<file path="config.mk">
export PLATFORM = asap7
export DESIGN_NAME = fifo4_ctrl
export DESIGN_NICKNAME = d
export VERILOG_FILES = /design/src/rtl/fifo4_ctrl.sv
export SDC_FILE = /design/constraint.sdc
export NUM_CORES = 1
export LEC_CHECK = 0
export BUFFER_PORTS_ARGS = -buffer_cell BUFx2_ASAP7_75t_R
export CAP_MARGIN = 20
export CELL_PAD_IN_SITES_DETAIL_PLACEMENT = 0
export CELL_PAD_IN_SITES_GLOBAL_PLACEMENT = 1
export CORE_MARGIN = 1.2
export CORE_UTILIZATION = 41
export CORNER = BC
export DETAILED_ROUTE_END_ITERATION = 7
export PLACE_DENSITY_LB_ADDON = 0.1
export SYNTH_ARGS = -nofsm -noshare
export SYNTH_HDL_FRONTEND = slang
export SYNTH_SLANG_ARGS = --single-unit
</file>
<file path="constraint.sdc">
# times in ps, capacitances in fF
create_clock -name clk -period 560 [get_ports clk]
set_clock_uncertainty 10 [all_clocks]
set_input_delay 112 -clock clk [delete_from_list [all_inputs] [get_ports clk]]
set_output_delay 112 -clock clk [all_outputs]
set_load 2 [all_outputs]
</file>
<file path="src/rtl/fifo4_ctrl.sv">
`default_nettype none
//============================================================================
// Module      : fifo4_ctrl
// Description : Write arbiter and read sequencer for a 4-entry FIFO. It
//               round-robins two producers onto the FIFO write port and
//               serves one consumer with a request/acknowledge read.
// Revision    : 1.0 - initial release
//============================================================================
module fifo4_ctrl #(
    parameter int WIDTH = 4,
    parameter int DEPTH = 4
) (
    input  logic                         clk,
    input  logic                         clr_n,
    input  logic                         req0,
    input  logic [WIDTH-1:0]             din0,
    input  logic                         req1,
    input  logic [WIDTH-1:0]             din1,
    output logic                         gnt0,
    output logic                         gnt1,
    input  logic                         rd_req,
    output logic                         rd_ack,
    output logic [WIDTH-1:0]             rd_data,
    output logic [WIDTH-1:0]             fifo_din,
    output logic                         fifo_write,
    output logic                         fifo_read,
    output logic                         fifo_clr,
    input  logic [WIDTH-1:0]             fifo_dout,
    input  logic                         fifo_empty,
    input  logic                         fifo_full,
    output logic [$clog2(DEPTH+1)-1:0]   count
);

    localparam int                 c_cnt_w = $clog2(DEPTH + 1);
    localparam logic [c_cnt_w-1:0] c_depth = c_cnt_w'(DEPTH);

    localparam logic [2:0] c_st_clear   = 3'd0;
    localparam logic [2:0] c_st_idle    = 3'd1;
    localparam logic [2:0] c_st_wr      = 3'd2;
    localparam logic [2:0] c_st_rd      = 3'd3;
    localparam logic [2:0] c_st_rd_wait = 3'd4;

    localparam logic c_op_rd = 1'b0;
    localparam logic c_op_wr = 1'b1;

    logic [2:0] r_state;
    logic       r_last_gnt;
    logic       r_last_op;

    logic w_wr_ok;
    logic w_rd_ok;
    logic w_pick1;
    logic w_do_wr;
    logic w_do_rd;

    // The shadow count guards against flags that lag the strobes by a cycle.
    assign w_wr_ok = (req0 | req1) & (count < c_depth) & ~fifo_full;
    assign w_rd_ok = rd_req & (count != '0) & ~fifo_empty;

    assign w_pick1 = req1 & (~req0 | ~r_last_gnt);
    assign w_do_wr = w_wr_ok & (~w_rd_ok | (r_last_op == c_op_rd));
    assign w_do_rd = w_rd_ok & ~w_do_wr;

    always_ff @(posedge clk) begin
        if (!clr_n) begin
            r_state    <= c_st_clear;
            r_last_gnt <= 1'b1;
            r_last_op  <= c_op_rd;
            fifo_clr   <= 1'b1;
            count      <= '0;
            rd_data    <= '0;
            fifo_din   <= '0;
            gnt0       <= 1'b0;
            gnt1       <= 1'b0;
            rd_ack     <= 1'b0;
            fifo_write <= 1'b0;
            fifo_read  <= 1'b0;
        end else begin
            gnt0       <= 1'b0;
            gnt1       <= 1'b0;
            rd_ack     <= 1'b0;
            fifo_write <= 1'b0;
            fifo_read  <= 1'b0;
            fifo_clr   <= 1'b0;

            case (r_state)
                c_st_clear: begin
                    r_state <= c_st_idle;
                end

                // Strobes are registered on entry so they are high for the
                // whole cycle spent in WR / RD / RD_WAIT.
                c_st_idle: begin
                    if (w_do_wr) begin
                        fifo_din   <= w_pick1 ? din1 : din0;
                        r_last_gnt <= w_pick1;
                        gnt0       <= ~w_pick1;
                        gnt1       <= w_pick1;
                        fifo_write <= 1'b1;
                        if (count < c_depth) begin
                            count <= count + 1'b1;
                        end
                        r_last_op  <= c_op_wr;
                        r_state    <= c_st_wr;
                    end else if (w_do_rd) begin
                        fifo_read <= 1'b1;
                        if (count != '0) begin
                            count <= count - 1'b1;
                        end
                        r_last_op <= c_op_rd;
                        r_state   <= c_st_rd;
                    end
                end

                c_st_wr: begin
                    r_state <= c_st_idle;
                end

                // The FIFO presents its head entry on dout until the pop edge.
                c_st_rd: begin
                    rd_data <= fifo_dout;
                    rd_ack  <= 1'b1;
                    r_state <= c_st_rd_wait;
                end

                c_st_rd_wait: begin
                    r_state <= c_st_idle;
                end

                default: begin
                    r_state <= c_st_clear;
                end
            endcase
        end
    end

endmodule
`default_nettype wire

</file>
==> impl_metrics.toml, run 1 <==
[clock_tree]
cts_buffer_depth = 2
root_buffer = "BUFx2"
post_cts_resized = 0
clk_pin_slew_ps = 27
clock_sinks = 22
post-cts-setup-buffers = 0
clock_latency_ps = 36
hold_buffers = 0
cts.htree.levels = 1
cts_tree = "done"
cts_buffers = 3

[die]
rows = 21
fp.dieW_um = 8.23
die_h_um = 8.23
dieArea_um2 = 67.8
io_pins = 36
start_util = 0.426
core_um2 = 32.8

[placed_design]
dp.cells = 180
gp_congestion = 0.451
dp_slack_ps = 276
dp_hpwl_um = 191
io_buffers = 35

[timing]
fin_crit_ps = 240
finalSetupTns_ps = 0
hold_viol = 0
tightest_slew_ps = 63.8
setup_viol = 0
worst_hold_slack_ps = 31.6
fmax_mhz = 4160
drv_slew = 0
fin_crit_sh = 0.429
slew_headroom = 0.801
fin_ws_ps = 320
grt_setup_unrepaired = "false"

[global_routing]
grtUsageTotal = 0.0464
grt_pass1_wl_um = 406
grt_overflow = 0
grt_pass1_vias = 947
grt_max_degree = 14

[route]
vias_per_cell = 5.25
drtAntennaViolNets = 0
drt_first_pass_iters = 2
wl_um = 247
drt_iter0_drc = 21
vias = 966
drc_errors = 0
wl_per_cell_um = 1.34

[yosys]
ys.flop_type = "DFFHQNx1"
yosysMostFrequentCell = "INVx1"
syn_area_per_cell_um2 = 0.132
synth-async-reset-ratio = 0
synthesis.area_um2 = 14.0
synth_top_cell_area_share = 0.460
netlist_top_cells_area = "DFFHQNx1, OA211x2, INVx1"
synth-seq-cells = 22
synth_warnings = 1
synthDistinctLibCells = 19
yosysSeqAreaShare = 0.460
syn-num-nets = 126
syn_inst = 106
synth.largest_area_cell = "DFFHQNx1"
synth_common_cells = "INVx1, DFFHQNx1, OA211x2"

[critical_path]
crit_path_start = "rd_req"
worstSetupEndpointType = "flop"
worstSetupStartpointType = "primary input"
critical_path_class = "in2reg"
cpPeakStageDelay_ps = 37
cp.required_ps = 578
cp_max_fo = 3
crit_top_cell = "INVx1"
worstPathArrival_ps = 259
r2r-start = "count[0]$_SDFFE_PN0P_"
path_cells = "BUFx2, INVx1, OR3x1, OA21x2, INVx1, FAx1, NAND2x1, OA211x2"
cp_slowest_cell = "FAx1"

[layout]
nets = 163
area_growth_pct = 27.4
antenna_cells = 0
drive_above_1_share = 0.451
final_cells = 184

[power_and_ir_drop]
p_per_area_nw_per_um2 = 7140
ir_drop_mv = 2.99
p_leak_nw = 10.1

[flow_run]
drv_cap = 0

[run_status]
outcome = "finished, final reports clean"

[min_path]
min_path_type = "reg2reg"
hold_start = "fifo_din[3]$_SDFFE_PN0P_"
-- sequential cells by signal, indices dropped and copies added, names as in the netlist --
| signal | cells |
|---|---|
| rd_ack | 1 |
| count | 3 |
| rd_data | 4 |
| r_last_op | 1 |
| r_last_gnt | 1 |
| gnt1 | 1 |
| fifo_read | 1 |
| r_state | 3 |
| gnt0 | 1 |
| fifo_clr | 1 |
| fifo_din | 4 |
| fifo_write | 1 |
-- per-stage QoR --
step / util / instance area, um2 / power [mW]
2_1_floorplan: - / 14.0 / 0.0915
3_3_place_gp: 0.532 / 17.4 / 0.0990
3_5_place_dp: 0.532 / 17.4 / 0.0992
4_1_cts: 0.543 / 17.8 / 0.128
5_1_grt: 0.543 / 17.8 / 0.131
6_report: 0.543 / 17.8 / 0.127
-- worst max-delay path, delay by kind of cell --
kind | cells | cell delay (ps)
adders and majority gates | 1 | 37
buffers and inverters | 3 | 33
and+or+nand+nor | 2 | 35
AOI/OAI and AO/OA | 2 | 41
-- path summary, 6_finish.rpt --
kind | slack (ps) | endpoint | cells after the start
worst max-delay path | 320 | count[1]$_SDFFE_PN0P_ | 8
worst min-delay path | 32 | fifo_din[3]$_SDFFE_PN0P_ | 1
worst max register to register | 351 | count[1]$_SDFFE_PN0P_ | 7
worst min register to register | 32 | fifo_din[3]$_SDFFE_PN0P_ | 1
-- report_power, final --
part | switching (mW) | internal, mW | total (mW)
Combinational | 0.0147 | 0.0145 | 0.0292
Sequential | 0.00267 | 0.0647 | 0.0674
Clock | 0.0186 | 0.0116 | 0.0303
Total | 0.0361 | 0.0908 | 0.127
-- layout by cell type, fill, tap and decap left out, drive strengths merged --
master / instances
BUF: 39
INV: 28
DFFHQN: 22
OA211: 14
NAND2: 10
OA21: 5
AOI211: 5
AND3: 4
AND2: 3
NOR2: 3
OR3: 2
NOR3: 2
OAI21: 1
AND4: 1
AOI22: 1
XNOR2: 1
FA: 1
-- cells by family (layout without fill, tap and decap cells) --
family	count (synthesis)	in the layout	share of synthesized area
DFF	22	22	0.460
AOI/OAI and AO/OA	26	26	0.235
and+or+nand+nor	25	25	0.170
buffers and inverters	31	67	0.109
adders and majority gates	1	1	0.0146
xor gates and xnor gates	1	1	0.0115
-- per-layer routing --
| layer | global-route usage | up-vias | part of all wire | routed length [um] |
|---|---|---|---|---|
| M6 | 0 | 0 | 0 | 0 |
| M3 | 0.0771 | 47 | 0.40 | 98 |
| M4 | 0.0268 | 16 | 0.12 | 29 |
| M1 | - | 412 | - | - |
| M5 | 0.0291 | 0 | 0.065 | 16 |
| M7 | 0 | - | 0 | 0 |
| M2 | 0.0988 | 491 | 0.41 | 101 |
-- final cells by class --
cell class,count,area [um2]
Inverter,28,1.22
Clock buffer,4,0.335
Fill cell,203,15.0
Multi-Input combinational cell,53,6.02
Sequential cell,22,6.42
Timing Repair Buffer,35,2.55
Tap cell,42,1.22
No activity file was read; power rests on OpenSTA's default activity.
==> run 2: changes to the inputs <==
--- a/config.mk
+++ b/config.mk
@@ -10,7 +10,7 @@
 export CELL_PAD_IN_SITES_DETAIL_PLACEMENT = 0
 export CELL_PAD_IN_SITES_GLOBAL_PLACEMENT = 1
 export CORE_MARGIN = 1.2
-export CORE_UTILIZATION = 41
+export CORE_UTILIZATION = 38
 export CORNER = BC
 export DETAILED_ROUTE_END_ITERATION = 7
 export PLACE_DENSITY_LB_ADDON = 0.1
==> constraint.sdc (replaced) <==
# times in ps, capacitances in fF
create_clock -name clk -period 250 [get_ports clk]
set_clock_uncertainty 10 [all_clocks]
set_input_delay 50 -clock clk [delete_from_list [all_inputs] [get_ports clk]]
set_output_delay 50 -clock clk [all_outputs]
set_load 2 [all_outputs]
==> impl_metrics.toml, run 2 (synthesized netlist as in run 1, its figures left out) <==
[critical_path]
critPathBufInv = 1
crit_family = "simple AND/OR/NAND/NOR gates"
cp_max_fo = 3
worstPathArrival_ps = 227
path_cells = "AND3x2, OR3x1, OA21x2, INVx1, FAx1, NAND2x1, OA211x2"
cpPeakStageDelay_ps = 46
worstSetupEndpointType = "flop"
cp_slowest_cell = "DFFHQNx1"
cp.required_ps = 270
worstSetupStartpointType = "flop"
critical_path_class = "reg2reg"

[layout]
reg_top3 = "fifo_din (4), rd_data (4)"
antenna_cells = 0
area_growth_pct = 27.4
drive_above_1_share = 0.451
nets = 163
final_cell_mix = "BUFx2, INVx1, DFFHQNx1"
layout_commonest_cell = "BUFx2"

[clock_tree]
cts_tree = "done"
clk_pin_slew_ps = 27
root_buffer = "BUFx2"
post_cts_resized = 0
cts_buffer_depth = 2
hold_buffers = 0
clock_latency_ps = 36
cts_buffers = 3
clock_sinks = 22
cts.htree.levels = 1
post-cts-setup-buffers = 0

[flow_run]
drv_cap = 0

[timing]
fin_crit_sh = 0.830
hold_viol = 0
setup_viol = 0
finalSetupTns_ps = 0
fin_ws_ps = 42.4
fin_crit_ps = 208
tightest_slew_ps = 64.8
worst_hold_slack_ps = 22.7
drv_slew = 0
fmax_mhz = 4820
slew_headroom = 0.798
grt_setup_unrepaired = "false"

[global_routing]
grt_pass1_vias = 994
grt_pass1_wl_um = 417
grtUsageTotal = 0.0462
grt_max_degree = 14
grt_overflow = 0

[power_and_ir_drop]
p_leak_nw = 10.1
ir_drop_mv = 3.48
p_per_area_nw_per_um2 = 15900

[route]
drt_iter0_drc = 24
wl_per_cell_um = 1.32
drc_errors = 0
vias = 976
route.layer.m2.wl_um = 99
wl_m4_um = 29
drt_first_pass_iters = 2
wl_um = 242
vias_per_cell = 5.30
wl_m3_um = 97
drtAntennaViolNets = 0

[die]
fp.dieW_um = 8.46
die_h_um = 8.46
core_um2 = 34.0
rows = 21
dieArea_um2 = 71.6
start_util = 0.411
io_pins = 36

[run_status]
outcome = "finished, final reports clean"

[placed_design]
dp_hpwl_um = 193
dp_slack_ps = 28.5
io_buffers = 35
gp_congestion = 0.492

[min_path]
min_path_type = "in2reg"
## run 2: cell counts in the layout (fill, tap and decap cells not counted)
Identical to the previous run, type by type.
## run 2: path summary, 6_finish.rpt
check / from / end / slack, ps / cells past startpoint
hold reg to reg: fifo_din[1]$_SDFFE_PN0P_ / fifo_din[1]$_SDFFE_PN0P_ / 31 / 1
setup / recovery: count[0]$_SDFFE_PN0P_ / count[1]$_SDFFE_PN0P_ / 42 / 7
setup reg to reg: count[0]$_SDFFE_PN0P_ / count[1]$_SDFFE_PN0P_ / 42 / 7
hold / removal: fifo_dout[3] / rd_data[3]$_SDFFE_PN0P_ / 23 / 2
## run 2: where the power goes
| part | switching, mW | total [mW] | internal (mW) | leakage, nW |
|---|---|---|---|---|
| clock | 0.0407 | 0.0667 | 0.0260 | 0.217 |
| combinational | 0.0328 | 0.0653 | 0.0325 | 6.29 |
| sequential | 0.00602 | 0.151 | 0.145 | 3.55 |
## run 2: cell type report
type | instances | area, um2
clock buffer | 4 | 0.335
fill | 208 | 16.2
inverter | 28 | 1.22
multi-input combinational | 53 | 6.02
sequential | 22 | 6.42
tap | 42 | 1.22
timing repair buffer | 35 | 2.55
## run 2: worst register-to-register path, stage by stage, from the launching register on
cell,delay [ps]
DFFHQNx1,46
AND3x2,19
OR3x1,23
OA21x2,21
INVx1,14
FAx1,37
NAND2x1,13
OA211x2,20
## run 2: per-layer routing
layer | global-route usage | share of wire | vias up
M4 | 0.0274 | 0.12 | 16
M3 | 0.0831 | 0.40 | 54
M7 | 0 | 0 | -
M1 | - | - | 412
M6 | 0 | 0 | 0
M2 | 0.0936 | 0.41 | 494
M5 | 0.0255 | 0.066 | 0
## run 2: through the flow
step                power, mW  instances  instance area, um2  utilization
global route            0.294        184                17.8        0.523
finish                  0.283        184                17.8        0.523
global placement        0.222        180                17.4        0.513
CTS                     0.286        184                17.8        0.523
floorplan               0.205        106                14.0            -
detailed placement      0.222        180                17.4        0.513
==> run 3: changes to the inputs <==
--- a/config.mk
+++ b/config.mk
@@ -10,7 +10,7 @@
 export CELL_PAD_IN_SITES_DETAIL_PLACEMENT = 0
 export CELL_PAD_IN_SITES_GLOBAL_PLACEMENT = 1
 export CORE_MARGIN = 1.2
-export CORE_UTILIZATION = 38
+export CORE_UTILIZATION = 35
 export CORNER = BC
 export DETAILED_ROUTE_END_ITERATION = 7
 export PLACE_DENSITY_LB_ADDON = 0.1
==> constraint.sdc (replaced) <==
# times in ps, capacitances in fF
create_clock -name clk -period 170 [get_ports clk]
set_clock_uncertainty 10 [all_clocks]
set_input_delay 34 -clock clk [delete_from_list [all_inputs] [get_ports clk]]
set_output_delay 34 -clock clk [all_outputs]
set_load 2 [all_outputs]
==> impl_metrics.toml, run 3 (synthesized netlist as in run 1, its figures left out) <==
[placed_design]
dp.cells = 194
dp_hpwl_um = 202
io_buffers = 35
dp_slack_ps = -26.9
gp_congestion = 0.482

[power_and_ir_drop]
p_per_area_nw_per_um2 = 22900
p_leak_nw = 11.5
pwr-share-clk = 0.226
ir_drop_mv = 6.02
internal_power_mw = 0.317
power.share.switching = 0.281
power.share.sequential = 0.501
power.total_mw = 0.442
power_frac_comb = 0.272
switching_power_mw = 0.124

[layout]
layout_commonest_cell = "BUFx2"
area_growth_pct = 38.5
filler_cell_count = 218
nets = 179
postLayoutCoreUtil = 0.519
reg_top3 = "fifo_din (4), rd_data (4)"
drive_above_1_share = 0.519
final_cell_mix = "BUFx2, INVx1, DFFHQNx1"
antenna_cells = 0
final_cells = 202

[timing]
drv_slew = 0
grt_setup_unrepaired = "true"
fin_crit_sh = 1.13
fmax_mhz = 5220
fin_crit_ps = 191
worst_hold_slack_ps = 6.00
tightest_slew_ps = 64.1
setup_viol = 9
hold_viol = 0
slew_headroom = 0.800
fin_ws_ps = -21.5

[route]
vias = 1020
wl_m3_um = 106
drt_first_pass_iters = 2
wl_per_cell_um = 1.27
drtAntennaViolNets = 0
route.layer.m2.wl_um = 104
drt_iter0_drc = 19
drc_errors = 0
wl_um = 257
wl_m4_um = 26
vias_per_cell = 5.05

[global_routing]
grt_pass1_vias = 1013
grt_max_degree = 14
grt_overflow = 0
grtUsageTotal = 0.0438
grt_pass1_wl_um = 432

[clock_tree]
cts_buffer_depth = 2
root_buffer = "BUFx2"
cts_buffers = 3
cts_tree = "done"
clock_latency_ps = 35
clock_sinks = 22
cts.htree.levels = 1
hold_buffers = 0
clk_pin_slew_ps = 29

[die]
die_h_um = 8.71
core_um2 = 37.2
start_util = 0.375
rows = 22
fp.dieW_um = 8.71
io_pins = 36
dieArea_um2 = 75.9

[run_status]
violations = "negative setup slack"
outcome = "complete, but fails checks"

[critical_path]
cpPeakStageDelay_ps = 43
worstSetupStartpointType = "flop"
cp_max_fo = 3
worstPathArrival_ps = 211
critical_path_class = "reg2reg"
cp.required_ps = 190
path_cells = "AND3x2, OR3x1, OA21x2, INVx2, FAx1, NAND2x1, OA211x2"
crit_family = "simple AND/OR/NAND/NOR gates"
critPathBufInv = 1
cp_slowest_cell = "DFFHQNx1"
worstSetupEndpointType = "flop"

[flow_run]
drv_cap = 0

[min_path]
min_path_type = "in2reg"
## run 3: cell type report
cell class / instances / area [um2] / area share
Timing Repair Buffer: 51 / 3.95 / 0.205
Tap cell: 44 / 1.28 / 0.0664
Clock buffer: 4 / 0.335 / 0.0174
Inverter: 28 / 1.25 / 0.0649
Sequential cell: 22 / 6.42 / 0.332
Multi-Input combinational cell: 53 / 6.08 / 0.315
## run 3: power by group through the flow
stage                     clock network, mW  logic [mW]  registers, mW
final                                0.0999       0.120          0.222
after global routing                  0.107       0.127          0.223
after CTS                             0.102       0.120          0.222
after detailed placement                  0       0.115          0.229
after global placement                    0       0.114          0.229
after floorplan                           0      0.0731          0.229
## run 3: final timing paths
check / endpoint / cells after the start / slack, ps / startpoint
worst max-delay path: count[1]$_SDFFE_PN0P_ / 7 / -21 / count[2]$_SDFFE_PN0P_
worst min-delay path: rd_data[1]$_SDFFE_PN0P_ / 2 / 6 / fifo_dout[1]
worst max register to register: count[1]$_SDFFE_PN0P_ / 7 / -21 / count[2]$_SDFFE_PN0P_
worst min register to register: fifo_din[2]$_SDFFE_PN0P_ / 1 / 31 / fifo_din[2]$_SDFFE_PN0P_
## run 3: per-stage QoR
stage,instance area (um2),setup TNS [ps]
after global routing,19.3,-169
after detailed placement,18.6,-146
after global placement,18.6,-130
after CTS,19.2,-106
final,19.3,-96.3
after floorplan,14.0,-53.2
## run 3: per-layer routing
| layer | up-vias | share of wire | track usage |
|---|---|---|---|
| M4 | 15 | 0.10 | 0.0181 |
| M5 | 0 | 0.078 | 0.0310 |
| M6 | 0 | 0 | 0 |
| M3 | 51 | 0.41 | 0.0735 |
| M2 | 510 | 0.40 | 0.0950 |
| M7 | - | 0 | 0 |
| M1 | 444 | - | - |
## run 3: repair_timing
| action | in CTS | in global routing |
|---|---|---|
| endpoints found under the setup margin | 11 | 13 |
| pin swaps | 7 | 4 |
| setup buffers | 4 | 1 |
| resized for setup | 0 | 1 |
